`src/rtl/uart_tx_arbiter_if.sv`:
```
// uart_tx_arbiter_if: requester-side and FIFO-side signals of the UART TX arbiter
interface uart_tx_arbiter_if #(parameter int NUM_REQ = 4);
  logic i_enable;
  logic [NUM_REQ-1:0] i_req_valid;
  logic [8*NUM_REQ-1:0] i_req_data;
  logic [NUM_REQ-1:0] i_req_last;
  logic [NUM_REQ-1:0] o_req_ready;
  logic [NUM_REQ-1:0] o_grant;
  logic o_busy;
  logic o_fifo_wr_en;
  logic [7:0] o_fifo_wr_data;
  logic i_fifo_full;
  logic i_err_clear;
  logic o_timeout_error;
  modport master (
    output i_enable, i_req_valid, i_req_data, i_req_last, i_fifo_full, i_err_clear,
    input o_req_ready, o_grant, o_busy, o_fifo_wr_en, o_fifo_wr_data, o_timeout_error
  );
  modport slave (
    input i_enable, i_req_valid, i_req_data, i_req_last, i_fifo_full, i_err_clear,
    output o_req_ready, o_grant, o_busy, o_fifo_wr_en, o_fifo_wr_data, o_timeout_error
  );
endinterface

```
`src/rtl/uart_tx_arbiter.sv`:
```
// uart_tx_arbiter: message-granular round-robin onto the UART TX FIFO port; UART_TX_ARB_TIMEOUT_EN adds stalled-grant revocation
module uart_tx_arbiter #(
  parameter int NUM_REQ = 4,
  parameter int TIMEOUT_CYCLES = 256
) (
  input logic clk,
  input logic rst,
  uart_tx_arbiter_if.slave bus
);
  localparam int PW = $clog2(NUM_REQ);
  typedef enum logic {IDLE, LOCKED} state_t;
  state_t state, state_n;
  logic [PW-1:0] gidx, gidx_n, ptr, ptr_n, inc;
  logic [NUM_REQ-1:0] grant, ready;
  logic accept, last, wr_en, timeout;
  logic [7:0] wr_data;
  function automatic logic [PW-1:0] pick(input logic [NUM_REQ-1:0] v, input logic [PW-1:0] p);
    int k;
    pick = p;
    for (int i = NUM_REQ - 1; i >= 0; i--) begin
      k = (int'(p) + i) % NUM_REQ;
      if (v[k[PW-1:0]]) pick = k[PW-1:0];
    end
  endfunction
  assign ready = (state == LOCKED && !bus.i_fifo_full && !wr_en) ? grant : '0;
  assign accept = |(bus.i_req_valid & ready);
  assign last = |(bus.i_req_valid & ready & bus.i_req_last);
  assign inc = (gidx == PW'(NUM_REQ - 1)) ? '0 : gidx + 1'b1;
  assign bus.o_req_ready = ready;
  assign bus.o_grant = grant;
  assign bus.o_busy = (state == LOCKED);
  assign bus.o_fifo_wr_en = wr_en;
  assign bus.o_fifo_wr_data = wr_data;
`ifdef UART_TX_ARB_TIMEOUT_EN
  localparam int CW = $clog2(TIMEOUT_CYCLES) + 1;
  logic [CW-1:0] cnt;
  logic err;
  assign timeout = state == LOCKED && !bus.i_req_valid[gidx] && cnt == CW'(TIMEOUT_CYCLES - 1);
  assign bus.o_timeout_error = err;
  always_ff @(posedge clk) begin
    if (rst || state != LOCKED || accept) cnt <= '0;
    else if (!bus.i_req_valid[gidx]) cnt <= cnt + 1'b1;
    if (rst) err <= 1'b0;
    else err <= timeout ? 1'b1 : (bus.i_err_clear ? 1'b0 : err);
  end
`else
  logic unused;
  assign unused = bus.i_err_clear | (TIMEOUT_CYCLES == 0);
  assign timeout = 1'b0;
  assign bus.o_timeout_error = 1'b0;
`endif
  always_comb begin
    state_n = state;
    gidx_n = gidx;
    ptr_n = ptr;
    if (state == IDLE) begin
      if (bus.i_enable && |bus.i_req_valid) begin
        state_n = LOCKED;
        gidx_n = pick(bus.i_req_valid, ptr);
      end
    end else if (last || timeout) begin
      state_n = IDLE;
      ptr_n = inc;
    end
  end
  always_ff @(posedge clk) begin
    if (rst) begin
      state <= IDLE;
      gidx <= '0;
      ptr <= '0;
      grant <= '0;
      wr_en <= 1'b0;
      wr_data <= '0;
    end else begin
      state <= state_n;
      gidx <= gidx_n;
      ptr <= ptr_n;
      grant <= (state_n == LOCKED) ? NUM_REQ'(1) << gidx_n : '0;
      wr_en <= accept;
      if (accept) wr_data <= bus.i_req_data[8*gidx +: 8];
    end
  end
endmodule
```
`src/flat_wrapper.sv`:
```
// flat-port wrapper written by rule: the top's interface ports become plain ports
module uart_tx_arbiter_flat 
#(
  parameter int NUM_REQ = 4,
  parameter int TIMEOUT_CYCLES = 256
)
  (clk, rst, bus_i_enable, bus_i_req_valid, bus_i_req_data, bus_i_req_last, bus_i_fifo_full, bus_i_err_clear, bus_o_req_ready, bus_o_grant, bus_o_busy, bus_o_fifo_wr_en, bus_o_fifo_wr_data, bus_o_timeout_error);
  uart_tx_arbiter_if #(.NUM_REQ(NUM_REQ)) bus_i ();
  input logic clk;
  input logic rst;
  input wire logic [$bits(bus_i.i_enable)-1:0] bus_i_enable;
  input wire logic [$bits(bus_i.i_req_valid)-1:0] bus_i_req_valid;
  input wire logic [$bits(bus_i.i_req_data)-1:0] bus_i_req_data;
  input wire logic [$bits(bus_i.i_req_last)-1:0] bus_i_req_last;
  input wire logic [$bits(bus_i.i_fifo_full)-1:0] bus_i_fifo_full;
  input wire logic [$bits(bus_i.i_err_clear)-1:0] bus_i_err_clear;
  output wire logic [$bits(bus_i.o_req_ready)-1:0] bus_o_req_ready;
  output wire logic [$bits(bus_i.o_grant)-1:0] bus_o_grant;
  output wire logic [$bits(bus_i.o_busy)-1:0] bus_o_busy;
  output wire logic [$bits(bus_i.o_fifo_wr_en)-1:0] bus_o_fifo_wr_en;
  output wire logic [$bits(bus_i.o_fifo_wr_data)-1:0] bus_o_fifo_wr_data;
  output wire logic [$bits(bus_i.o_timeout_error)-1:0] bus_o_timeout_error;
  assign bus_i.i_enable = bus_i_enable;
  assign bus_i.i_req_valid = bus_i_req_valid;
  assign bus_i.i_req_data = bus_i_req_data;
  assign bus_i.i_req_last = bus_i_req_last;
  assign bus_i.i_fifo_full = bus_i_fifo_full;
  assign bus_i.i_err_clear = bus_i_err_clear;
  assign bus_o_req_ready = bus_i.o_req_ready;
  assign bus_o_grant = bus_i.o_grant;
  assign bus_o_busy = bus_i.o_busy;
  assign bus_o_fifo_wr_en = bus_i.o_fifo_wr_en;
  assign bus_o_fifo_wr_data = bus_i.o_fifo_wr_data;
  assign bus_o_timeout_error = bus_i.o_timeout_error;
  uart_tx_arbiter #(.NUM_REQ(NUM_REQ), .TIMEOUT_CYCLES(TIMEOUT_CYCLES)) u_core (.clk(clk), .rst(rst), .bus(bus_i));
endmodule
```
`config.mk`:
```
export PLATFORM = asap7
export DESIGN_NAME = uart_tx_arbiter_flat
export DESIGN_NICKNAME = d
export VERILOG_FILES = /design/src/rtl/uart_tx_arbiter_if.sv /design/src/rtl/uart_tx_arbiter.sv /design/src/flat_wrapper.sv
export SDC_FILE = /design/constraint.sdc
export NUM_CORES = 1
export LEC_CHECK = 0
export BUFFER_PORTS_ARGS = -buffer_cell BUFx2_ASAP7_75t_R
export CORE_ASPECT_RATIO = 0.6
export CORE_UTILIZATION = 45
export CORNER = BC
export CTS_CLUSTER_DIAMETER = 10
export DETAILED_ROUTE_END_ITERATION = 8
export GPL_ROUTABILITY_DRIVEN = 0
export PLACE_DENSITY = 0.72
export SYNTH_ARGS = -nofsm -noshare
export SYNTH_HDL_FRONTEND = slang
export SYNTH_SLANG_ARGS = --single-unit
```
`constraint.sdc`:
```
# times in ps, capacitances in fF
create_clock -name clk -period 491 [get_ports clk]
set_input_delay 98.2 -clock clk [delete_from_list [all_inputs] [get_ports clk]]
set_output_delay 98.2 -clock clk [all_outputs]
set_load 2 [all_outputs]
```
==> After elaboration in Yosys (flattened, before gate mapping) <==
Index checks and enable logic that the tools add are counted.
{ "totals": {"register_bits": 18, "latch_bits": 0, "mem_bits_rw": 0, "rom_bits": 0, "inputBits": 45, "out_inout_bits": 19, "word_cells": 49, "n_memories": 0} }
{ "op_classes": {"addsub": 4, "multipliers": 0, "div_mod_pow": 0, "order_cmp": 4, "n_eq_ne": 1, "shift": 2, "mux": 19, "bitwise_logic": 3, "reduce_logical": 10} }
{ "ops": {"columns": ["operator", "count"], "rows": [
  ["32-bit by 6-bit indexed part select with 8-bit output", 1],
  ["2-bit two-way mux", 7],
  ["2-bit by 3-bit < comparator with 1-bit output, second input constant", 4],
  ["4-bit OR reduction", 3],
  ["4-bit bitwise AND", 2],
  ["1-bit binary-select mux with 2-bit select", 4],
  ["1-bit two-way mux", 7],
  ["2-bit by 1-bit adder with 2-bit output, second input constant", 2],
  ["2-bit adder, second input constant", 2],
  ["4-bit two-way mux", 1],
  ["1-bit by 2-bit << shifter with 4-bit output, first input constant", 1],
  ["1-bit logical AND", 3],
  ["2-bit equality test, second input constant", 1],
  ["1-bit zero test", 2],
  ["2-bit AND reduction", 1],
  ["2-bit OR reduction", 1],
  ["1-bit NOT", 1]
]} }

==> Logic depth before layout (Yosys ltp) <==
Gate-level depths: netlist of run 1.
{ "depth": {"depth_word": 11, "mapped_depth": 6, "mapped_depth_nobuf": 5} }

==> Worst setup path after synthesis of run 1 <==
OpenSTA, ideal clock, no wires.
{ "synth_path": {"path_kind": "input-to-output", "startpoint": "input bus_i_fifo_full", "endpoint": "output bus_o_req_ready[0]", "t_arrival_ps": 144.2, "required_time_ps": 392.8, "path_slack_ps": 248.6, "stages": 3, "path_buffers": 0, "path_cell_list": "INVx1 > AND3x4 > AND2x2"} }
{ "synth_via": {"elab_chain_len": 4} }
{ "synth_lines": {"columns": ["element", "line_no", "text"], "rows": [
  ["start, declared", "flat_wrapper.sv:15", "input wire logic [$bits(bus_i.i_fifo_full)-1:0] bus_i_fifo_full;"],
  ["1-bit zero test", "uart_tx_arbiter.sv:25", "assign ready = (state == LOCKED && !bus.i_fifo_full && !wr_en) ? grant : '0;"],
  ["1-bit logical AND (2 in a row)", "uart_tx_arbiter.sv:25", null],
  ["4-bit two-way mux", "uart_tx_arbiter.sv:25", null],
  ["end, declared", "flat_wrapper.sv:17", "output wire logic [$bits(bus_i.o_req_ready)-1:0] bus_o_req_ready;"]
]} }
Every way passes these cells.

==> Worst setup path in the final report of run 1 <==
{ "layout_path": {"startpoint": "input bus_i_fifo_full", "endpoint": "output bus_o_req_ready[2]"} }
The elaborated chain is that of the path after synthesis.

==> impl_metrics.tcl, run 1 <==
set metrics [dict create \
    status "completed" \
    die_h_um 7 \
    reg2reg_from "u_core.gidx[0]" \
    synth-adder-area-share_pct 0 \
    multi_input_area_um2 11.0 \
    dr.pass1.iters 2 \
    worst_pin_slew_ps 219 \
    die_w_um 10.3 \
    crit_required_ps 393 \
    regToRegSetupSlack_ps 271 \
    layout-drive-gt1-share_pct 48.4 \
    nets 271 \
    fmax_mhz 3720 \
    cts.sink_count 18 \
    yosys.cell_count.top_type "INVx1" \
    n_antenna_cell 0 \
    finalPower_uw 129 \
    crit_arrival_ps 171 \
    drc 0 \
    clk_latency_ps 33 \
    seq_area_um2 5.25 \
    ctsResizeCount 0 \
    use_m3_pct 11.5 \
    clockBufferDepth 2 \
    synth_xor_area_share_pct 0.855 \
    m4_usage_pct 3.07 \
    grt_pass1_wl_um 653 \
    clock-root-buffer "BUFx2" \
    netlist_instances 170 \
    synth_ff_type "DFFHQNx1" \
    synth_compound_area_share_pct 29.0 \
    reg2reg_depth 4 \
    viasPerCell 5.98 \
    peakVddDrop_mv 1.65 \
    h-tree-depth 1 \
    synth_area_per_cell_um2 0.110 \
    crit_path_start_kind "input port" \
    drv_cap 0 \
    power.density_nw_per_um2 5460 \
    period_needed_ps 269 \
    overflow 0 \
    postPlaceCellArea_um2 23.4 \
    gr-usage-all-layers_pct 6.88 \
    use_m2_pct 16.0 \
    netlist.top_cell.by_area "DFFHQNx1" \
    timing_hold_violations_final 0 \
    synth_simple_gate_area_share_pct 28.8 \
    setup_tns_ps 0 \
    grt_max_degree 37 \
    initial_utilization_pct 46.7 \
    synthTopCellsByCount "36 x INVx1, 27 x NAND2x1, 20 x OA211x2" \
    num_vias 1562 \
    finalWirelength_um 393 \
    synth_nets 215 \
    area_delta_synth_final_pct 26.4 \
    drtAntennaViolNets 0 \
    yosys_register_bits 18 \
    synth.distinct_cells 28 \
    relSlewSlack_pct 31.6 \
    final_util_pct 59.0 \
    cts.clk_slew.worst_paths_ps 23 \
    rsz0062_at_grt "false" \
    synth_comb_area_leader "compound AO/OA/AOI/OAI gates" \
    dieArea_um2 72.3 \
    finalSetupViolations 0 \
    yosysTopAreaCellShare_pct 28.0 \
    crit_fanout 6 \
    fin_worst_skew_ps 2.44 \
    cts_setup_buffers 0 \
    p_leak_nw 14.6 \
    yosys-top-cells-area "DFFHQNx1 28%, NAND2x1 13%, OA211x2 12%, INVx1 8.4%, AND2x2 6.1%" \
    syn-cell-area_um2 18.8 \
    ios 64 \
    min_path_type "flip-flop to flip-flop" \
    io_buffers 61 \
    ys_async_sr_fraction_pct 0 \
    fin_area_um2 23.7 \
    drt_iter0_markers 69 \
    cts_tree "built" \
    grt_busiest_layer "M2" \
    ctsHoldBuffers 0 \
    r2r-end "u_core.bus.o_fifo_wr_data[1]" \
    dp_hpwl_um 326 \
    routedWlPerCell_um 1.51 \
    cts_buffers 3 \
    fin_crit_sh_pct 54.7 \
    nFillCells 247 \
    crit_path_end "bus_o_req_ready[2]" \
    num_rows 18 \
    grt_pass1_vias 1529 \
    crit_start "bus_i_fifo_full" \
    finalMaxSlewViolations 0 \
    path_class "input port to output pin" \
    core-area_um2 40.2 \
    synth_warnings 1 \
    ys_seq_area_share_pct 28.0 \
    worstSetupEndpointType "output pin" \
]
-- worst min-delay path by stage --
stage	startpoint	cells after the start	end
after floorplan	u_core.bus.o_fifo_wr_data[6]	3	u_core.bus.o_fifo_wr_data[6]
after global placement	u_core.bus.o_fifo_wr_data[2]	3	u_core.bus.o_fifo_wr_data[2]
after detailed placement	u_core.bus.o_fifo_wr_data[5]	3	u_core.bus.o_fifo_wr_data[5]
after CTS	u_core.bus.o_fifo_wr_data[5]	3	u_core.bus.o_fifo_wr_data[5]
after global routing	u_core.bus.o_fifo_wr_data[5]	3	u_core.bus.o_fifo_wr_data[5]
final	u_core.bus.o_fifo_wr_data[4]	3	u_core.bus.o_fifo_wr_data[4]
-- sequential cells by signal, summed over array words and instances, names as in the netlist --
| register | cells |
|---|---|
| u_core.bus.o_busy | 1 |
| u_core.bus.o_fifo_wr_data | 8 |
| u_core.bus.o_fifo_wr_en | 1 |
| u_core.bus.o_grant | 4 |
| u_core.gidx | 2 |
| u_core.ptr | 2 |
-- metrics by stage --
| stage | instances | hold WS (ps) | worst slack (ps) |
|---|---|---|---|
| final | 261 | 48.7 | 222 |
| after global routing | 261 | 50.8 | 220 |
| after CTS | 261 | 48.7 | 222 |
| after detailed placement | 257 | 47.7 | 222 |
| after global placement | 257 | 47.8 | 222 |
| after floorplan | 170 | 52.7 | 249 |
-- critical path: stages --
cell	delay, ps
BUFx2	11
INVx1	6
AND3x4	24
AND2x2	16
BUFx2	14
-- layer usage --
| layer | up-vias | wire [um] |
|---|---|---|
| M1 | 667 | - |
| M2 | 745 | 164 |
| M3 | 98 | 155 |
| M4 | 52 | 41 |
| M5 | 0 | 31 |
| M6 | 0 | 0 |
| M7 | - | 0 |
-- cell families (layout without fill, tap and decap cells) --
| family | after synthesis | count (layout) |
|---|---|---|
| flops | 18 | 18 |
| simple gates | 58 | 58 |
| compound gates | 46 | 46 |
| xor+xnor | 1 | 1 |
| buf+inv | 46 | 101 |
| other cells | 1 | 1 |
-- cell type report --
cell class,count,area share (%)
Multi-Input combinational cell,105,46.4
Sequential cell,18,22.2
Timing Repair Buffer,61,18.8
Inverter,36,6.65
Tap cell,36,4.43
Clock buffer,4,1.42
Tie cell,1,0.185
-- placed cells by master, fill, tap and decap left out --
cell type,instances
BUFx2,64
INVx1,36
NAND2x1,27
OA211x2,20
DFFHQNx1,18
AND2x2,13
AOI21x1,9
OR3x1,8
AO21x1,4
AO22x1,3
OAI21x1,3
NOR2x1,3
AO33x2,2
AND2x4,2
AND3x4,1
OR4x2,1
OR3x4,1
AO32x1,1
OAI22x1,1
OA22x2,1
AO221x2,1
AND4x1,1
OA21x2,1
XOR2x2,1
AND3x1,1
TIELOx1,1
BUFx4f,1
-- power breakdown --
group	switching, mW	leakage [nW]	internal, mW
clock network	0.0176	0.217	0.0132
registers	0.00325	2.95	0.0578
logic	0.0161	11.4	0.0215
Note: power is estimated with default switching activity, not from simulation.
==> run 2, diff against run 1 <==
--- a/config.mk
+++ b/config.mk
@@ -5,6 +5,7 @@
 export SDC_FILE = /design/constraint.sdc
 export NUM_CORES = 1
 export LEC_CHECK = 0
+export ABC_AREA = 1
 export BUFFER_PORTS_ARGS = -buffer_cell BUFx2_ASAP7_75t_R
 export CORE_ASPECT_RATIO = 0.6
 export CORE_UTILIZATION = 45
@@ -12,7 +13,7 @@
 export CTS_CLUSTER_DIAMETER = 10
 export DETAILED_ROUTE_END_ITERATION = 8
 export GPL_ROUTABILITY_DRIVEN = 0
-export PLACE_DENSITY = 0.72
+export PLACE_DENSITY = 0.69
 export SYNTH_ARGS = -nofsm -noshare
 export SYNTH_HDL_FRONTEND = slang
 export SYNTH_SLANG_ARGS = --single-unit
==> constraint.sdc (replaced) <==
# times in ps, capacitances in fF
create_clock -name clk -period 250 [get_ports clk]
set_input_delay 50 -clock clk [delete_from_list [all_inputs] [get_ports clk]]
set_output_delay 50 -clock clk [all_outputs]
set_load 2 [all_outputs]
==> impl_metrics.tcl, run 2 <==
set metrics [dict create \
    grt_pass1_vias 1784 \
    final_common_cell "BUFx2" \
    pwr-share-comb_pct 36.6 \
    worstSetupEndpointType "flip-flop" \
    rsz0062_at_grt "false" \
    dieArea_um2 86.4 \
    synth_warnings 1 \
    dr.pass1.iters 3 \
    yosys-top-cells-area "DFFHQNx1 22%, AOI21x1 12%, OA21x2 7.3%, NAND2x1 6.3%, NOR2x1 6.3%" \
    yosysTopAreaCellShare_pct 22.2 \
    cts_buffers 3 \
    status "completed" \
    layout-drive-gt1-share_pct 45.0 \
    path_cells "BUFx3, XNOR2x2, NAND2x1, NAND2x1, INVx1, OAI21x1, AOI21x1, NAND2x1, AOI21x1" \
    fmax_mhz 4680 \
    dp_hpwl_um 429 \
    die_h_um 7.61 \
    critPathMostFrequentCell "NAND2x1" \
    relSlewSlack_pct 71.5 \
    yosys_register_bits 18 \
    synth_area_per_cell_um2 0.112 \
    area_delta_synth_final_pct 21.9 \
    clockBufferDepth 2 \
    num_rows 20 \
    drtAntennaViolNets 0 \
    crit_path_start_kind "flip-flop" \
    clock-root-buffer "BUFx2" \
    p_leak_nw 17.9 \
    netlist.top_cell.by_area "DFFHQNx1" \
    drv_cap 0 \
    routedWlPerCell_um 1.58 \
    p_int_uw 190 \
    drt_iter0_markers 15 \
    cp_slowest_stage_delay_ps 64 \
    h-tree-depth 1 \
    ctsResizeCount 0 \
    yosys.cell_count.top_type "INVx1" \
    slowest_stage "DFFHQNx1" \
    seqPwrFrac_pct 42.4 \
    drc 0 \
    finalSetupViolations 0 \
    initial_utilization_pct 47.1 \
    nets 315 \
    crit_arrival_ps 238 \
    netlist_instances 211 \
    p_sw_share_pct 32.7 \
    num_vias 1817 \
    timing_hold_violations_final 0 \
    cts.clk_slew.worst_paths_ps 22 \
    n_antenna_cell 0 \
    layout_common_cells "64 x BUFx2, 31 x INVx1, 24 x AOI21x1" \
    synth.distinct_cells 27 \
    finalMaxSlewViolations 0 \
    largest_register_ffs 8 \
    fin_worst_skew_ps 2.32 \
    post-place-cells 305 \
    setup_tns_ps 0 \
    min_path_type "input port to flip-flop" \
    overflow 0 \
    finalWirelength_um 489 \
    path_class "flip-flop to flip-flop" \
    synthTopCellsByCount "31 x INVx1, 24 x AOI21x1, 18 x DFFHQNx1" \
    whs_ps 40.4 \
    critPathBufInv 2 \
    io_buffers 61 \
    grt_pass1_wl_um 799 \
    cts_setup_buffers 0 \
    clk_latency_ps 33 \
    peakVddDrop_mv 4.10 \
    cts_tree "built" \
    grt_max_degree 19 \
    worst_pin_slew_ps 91.2 \
    power.density_nw_per_um2 9810 \
    syn-cell-area_um2 23.6 \
    period_needed_ps 214 \
    cp_top_family "flip-flops" \
    nFillCells 308 \
    p_sw_uw 92.3 \
    finalNonFillerCells 309 \
    cts.sink_count 18 \
    clockPowerShare_pct 21.1 \
    gr-usage-all-layers_pct 7.15 \
    synth_ff_type "DFFHQNx1" \
    ys_seq_area_share_pct 22.2 \
    synth_nets 256 \
    die_w_um 11.4 \
    ctsHoldBuffers 0 \
    ys_async_sr_fraction_pct 0 \
    crit_required_ps 275 \
    viasPerCell 5.88 \
    fin_crit_sh_pct 85.4 \
    crit_fanout 7 \
    core-area_um2 50.2 \
    ios 64 \
]
[run 2: cell types whose count changed after synthesis, moves of 5 or more]
cell / delta
OA211x2: -20
OA21x2: +16
AOI21x1: +15
NOR2x1: +14
NAND2x1: -10
OAI21x1: +8
OR2x2: +8
OR3x1: -8
AO21x1: +6
AO22x1: +5
INVx1: -5
INVx2: +5
[run 2: through the flow]
stage	power, mW	utilization (%)	area, um2	setup slack (ps)
floorplan	0.203	-	23.6	59.5
global route	0.292	57.4	28.8	30.1
CTS	0.284	57.4	28.8	36.7
global placement	0.227	56.7	28.5	36.8
detailed placement	0.228	56.7	28.5	36.1
finish	0.282	57.4	28.8	36.4
[run 2: layer usage]
layer | part of all wire, % | GRT usage (%) | wire (um) | vias up
M4 | 13 | 3.46 | 66 | 30
M5 | 4.7 | 2.23 | 23 | 0
M6 | 0 | 0 | 0 | 0
M3 | 35 | 10.6 | 173 | 108
M1 | - | - | - | 789
M2 | 46 | 19.3 | 226 | 890
M7 | 0 | 0 | 0 | -
[run 2: worst paths after layout]
kind	from	endpoint	slack [ps]	cells past startpoint
hold / removal	rst	u_core.gidx[0]	40	2
hold reg to reg	u_core.bus.o_fifo_wr_data[3]	u_core.bus.o_fifo_wr_data[3]	49	2
setup reg to reg	u_core.ptr[0]	u_core.bus.o_grant[2]	36	9
setup / recovery	u_core.ptr[0]	u_core.bus.o_grant[2]	36	9
[run 2: area by class of cell]
type	count	area [um2]	area share, %
tie cells	1	0.0437	0.152
repair buffers	64	4.71	16.4
clock buffers	4	0.335	1.16
multi-input cells	144	15.5	53.8
well taps	40	1.17	4.05
flip-flops and latches	18	5.25	18.2
inverters	38	1.79	6.23
[run 2: kinds of logic (layout without fill, tap and decap cells)]
| family | count (synthesis) | in the layout | share of synthesized area [%] |
|---|---|---|---|
| AOI/OAI and AO/OA | 74 | 74 | 34.9 |
| xor gates and xnor gates | 3 | 3 | 2.10 |
| buffers and inverters | 48 | 106 | 12.0 |
| DFF | 18 | 18 | 22.2 |
| other | 1 | 1 | 0.185 |
| and+or+nand+nor | 67 | 67 | 28.6 |
[run 2: worst reg2reg max path: stages (launching register included)]
cell and delay [ps]:
DFFHQNx1 64, BUFx3 27, XNOR2x2 33, NAND2x1 18, NAND2x1 12, INVx1 10, OAI21x1 10, AOI21x1 10
NAND2x1 12, AOI21x1 11
[run 2: power by group through the flow]
stage	clock network [mW]	logic [mW]	registers, mW
5_1_grt	0.0636	0.108	0.120
6_report	0.0595	0.103	0.120
2_1_floorplan	0	0.0806	0.122
3_3_place_gp	0	0.103	0.124
4_1_cts	0.0604	0.104	0.120
3_5_place_dp	0	0.103	0.124
==> run 3, diff against run 2 <==
--- a/config.mk
+++ b/config.mk
@@ -5,7 +5,6 @@
 export SDC_FILE = /design/constraint.sdc
 export NUM_CORES = 1
 export LEC_CHECK = 0
-export ABC_AREA = 1
 export BUFFER_PORTS_ARGS = -buffer_cell BUFx2_ASAP7_75t_R
 export CORE_ASPECT_RATIO = 0.6
 export CORE_UTILIZATION = 45
@@ -13,7 +12,7 @@
 export CTS_CLUSTER_DIAMETER = 10
 export DETAILED_ROUTE_END_ITERATION = 8
 export GPL_ROUTABILITY_DRIVEN = 0
-export PLACE_DENSITY = 0.69
+export PLACE_DENSITY = 0.72
 export SYNTH_ARGS = -nofsm -noshare
 export SYNTH_HDL_FRONTEND = slang
 export SYNTH_SLANG_ARGS = --single-unit
==> impl_metrics.tcl, run 3 (synthesis results as in run 1) <==
set metrics [dict create \
    status "completed" \
    min_path_type "input port to flip-flop" \
    cp_top_family "simple AND/OR/NAND/NOR gates" \
    slowest_stage "DFFHQNx1" \
    worst_pin_slew_ps 110 \
    initial_utilization_pct 46.7 \
    dp_hpwl_um 327 \
    finalMaxSlewViolations 0 \
    wl_m4_um 40 \
    crit_arrival_ps 147 \
    min_path_cells 2 \
    grt_pass1_wl_um 652 \
    routedWlPerCell_um 1.50 \
    path_class "flip-flop to output pin" \
    use_m3_pct 10.4 \
    postPlaceCellArea_um2 23.4 \
    critPathBufInv 2 \
    cts_setup_buffers 0 \
    core-area_um2 40.2 \
    worstSetupEndpointType "output pin" \
    peakVddDrop_mv 2.91 \
    gr-usage-all-layers_pct 6.86 \
    nets 272 \
    grt_busiest_layer "M2" \
    dr.pass1.iters 4 \
    rsz0062_at_grt "false" \
    finalNonFillerCells 262 \
    num_rows 18 \
    grt_pass1_vias 1510 \
    area_delta_synth_final_pct 26.8 \
    die_h_um 7 \
    period_needed_ps 197 \
    crit_required_ps 200 \
    ctsHoldBuffers 0 \
    fin_worst_skew_ps 2.60 \
    clock-root-buffer "BUFx2" \
    grt_max_degree 37 \
    largest_register_ffs 8 \
    layout-drive-gt1-share_pct 48.7 \
    layout_common_cells "64 x BUFx2, 36 x INVx1, 27 x NAND2x1" \
    drt_iter0_markers 67 \
    ios 64 \
    clockBufferDepth 2 \
    num_vias 1608 \
    fin_area_um2 23.8 \
    overflow 0 \
    cts_buffers 3 \
    clk_latency_ps 33 \
    p_leak_nw 14.7 \
    cts_tree "built" \
    cts.clk_slew.worst_paths_ps 23 \
    drc 0 \
    regToRegSetupSlack_ps 65 \
    timing_hold_violations_final 0 \
    die_w_um 10.3 \
    power.density_nw_per_um2 10600 \
    viasPerCell 6.14 \
    relSlewSlack_pct 65.5 \
    m4_usage_pct 3.29 \
    fin_crit_sh_pct 78.7 \
    dr_wl_m3_um 149 \
    setup_tns_ps 0 \
    n_antenna_cell 0 \
    finalWirelength_um 392 \
    path_cells "INVx1, AND3x4, AND2x2, BUFx2" \
    drv_cap 0 \
    pre_cts_ws_ps 46.0 \
    io_buffers 61 \
    fmax_mhz 5080 \
    ctsResizeCount 0 \
    final_util_pct 59.2 \
    dieArea_um2 72.3 \
    wl_m2_um 166 \
    setup_slack_ps 53.2 \
    drtAntennaViolNets 0 \
    h-tree-depth 1 \
    finalSetupViolations 0 \
    use_m2_pct 16.8 \
    reg2reg_depth 5 \
    crit_path_start_kind "flip-flop" \
    cp_slowest_stage_delay_ps 40 \
    cts.sink_count 18 \
    post-place-cells 258 \
    cp.depth 4 \
    final_common_cell "BUFx2" \
    crit_fanout 6 \
]
## run 3: cell count changes in the layout (fill, tap and decap cells not counted), moves of 6 or more
cell     previous run  this run
AOI21x1            24         9
OR3x1               0         8
AO21x1             10         4
OA211x2             0        20
OA21x2             17         1
NAND2x1            17        27
OR2x2               8         0
NOR2x1             17         3
OAI21x1            11         3
## run 3: final cells by class
cell class	instances	area (um2)
fillers	248	16.4
multi-input cells	105	11.0
flip-flops and latches	18	5.25
repair buffers	62	4.53
inverters	36	1.57
well taps	36	1.05
clock buffers	4	0.335
tie cells	1	0.0437
## run 3: where the power goes
group	switching, mW	internal, mW
Combinational	0.0358	0.0418
Clock	0.0333	0.0259
Sequential	0.00286	0.113
Total	0.0719	0.181
## run 3: per-stage QoR
step	total power [mW]	hold slack [ps]
global placement	0.198	47.8
CTS	0.254	33.7
floorplan	0.177	52.7
finish	0.253	33.2
global route	0.260	34.5
detailed placement	0.198	47.9
## run 3: worst register-to-register path, stage by stage, from the launching register on
cell and delay (ps):
DFFHQNx1 40, INVx1 15, AND3x4 27, OAI21x1 43, OR3x1 41, AOI21x1 9
## run 3: worst paths after layout
check / from / end
worst min-delay path: rst / u_core.bus.o_fifo_wr_data[1]
worst min register to register: u_core.bus.o_fifo_wr_data[0] / u_core.bus.o_fifo_wr_data[0]
worst max-delay path: u_core.bus.o_busy / bus_o_req_ready[2]
worst max register to register: u_core.bus.o_busy / u_core.bus.o_fifo_wr_data[3]
## run 3: layer usage
metal | part of all wire (%) | vias to the layer above
M7 | 0 | -
M6 | 0 | 0
M5 | 9.4 | 0
M4 | 10 | 50
M3 | 38 | 109
M2 | 42 | 780
M1 | - | 669
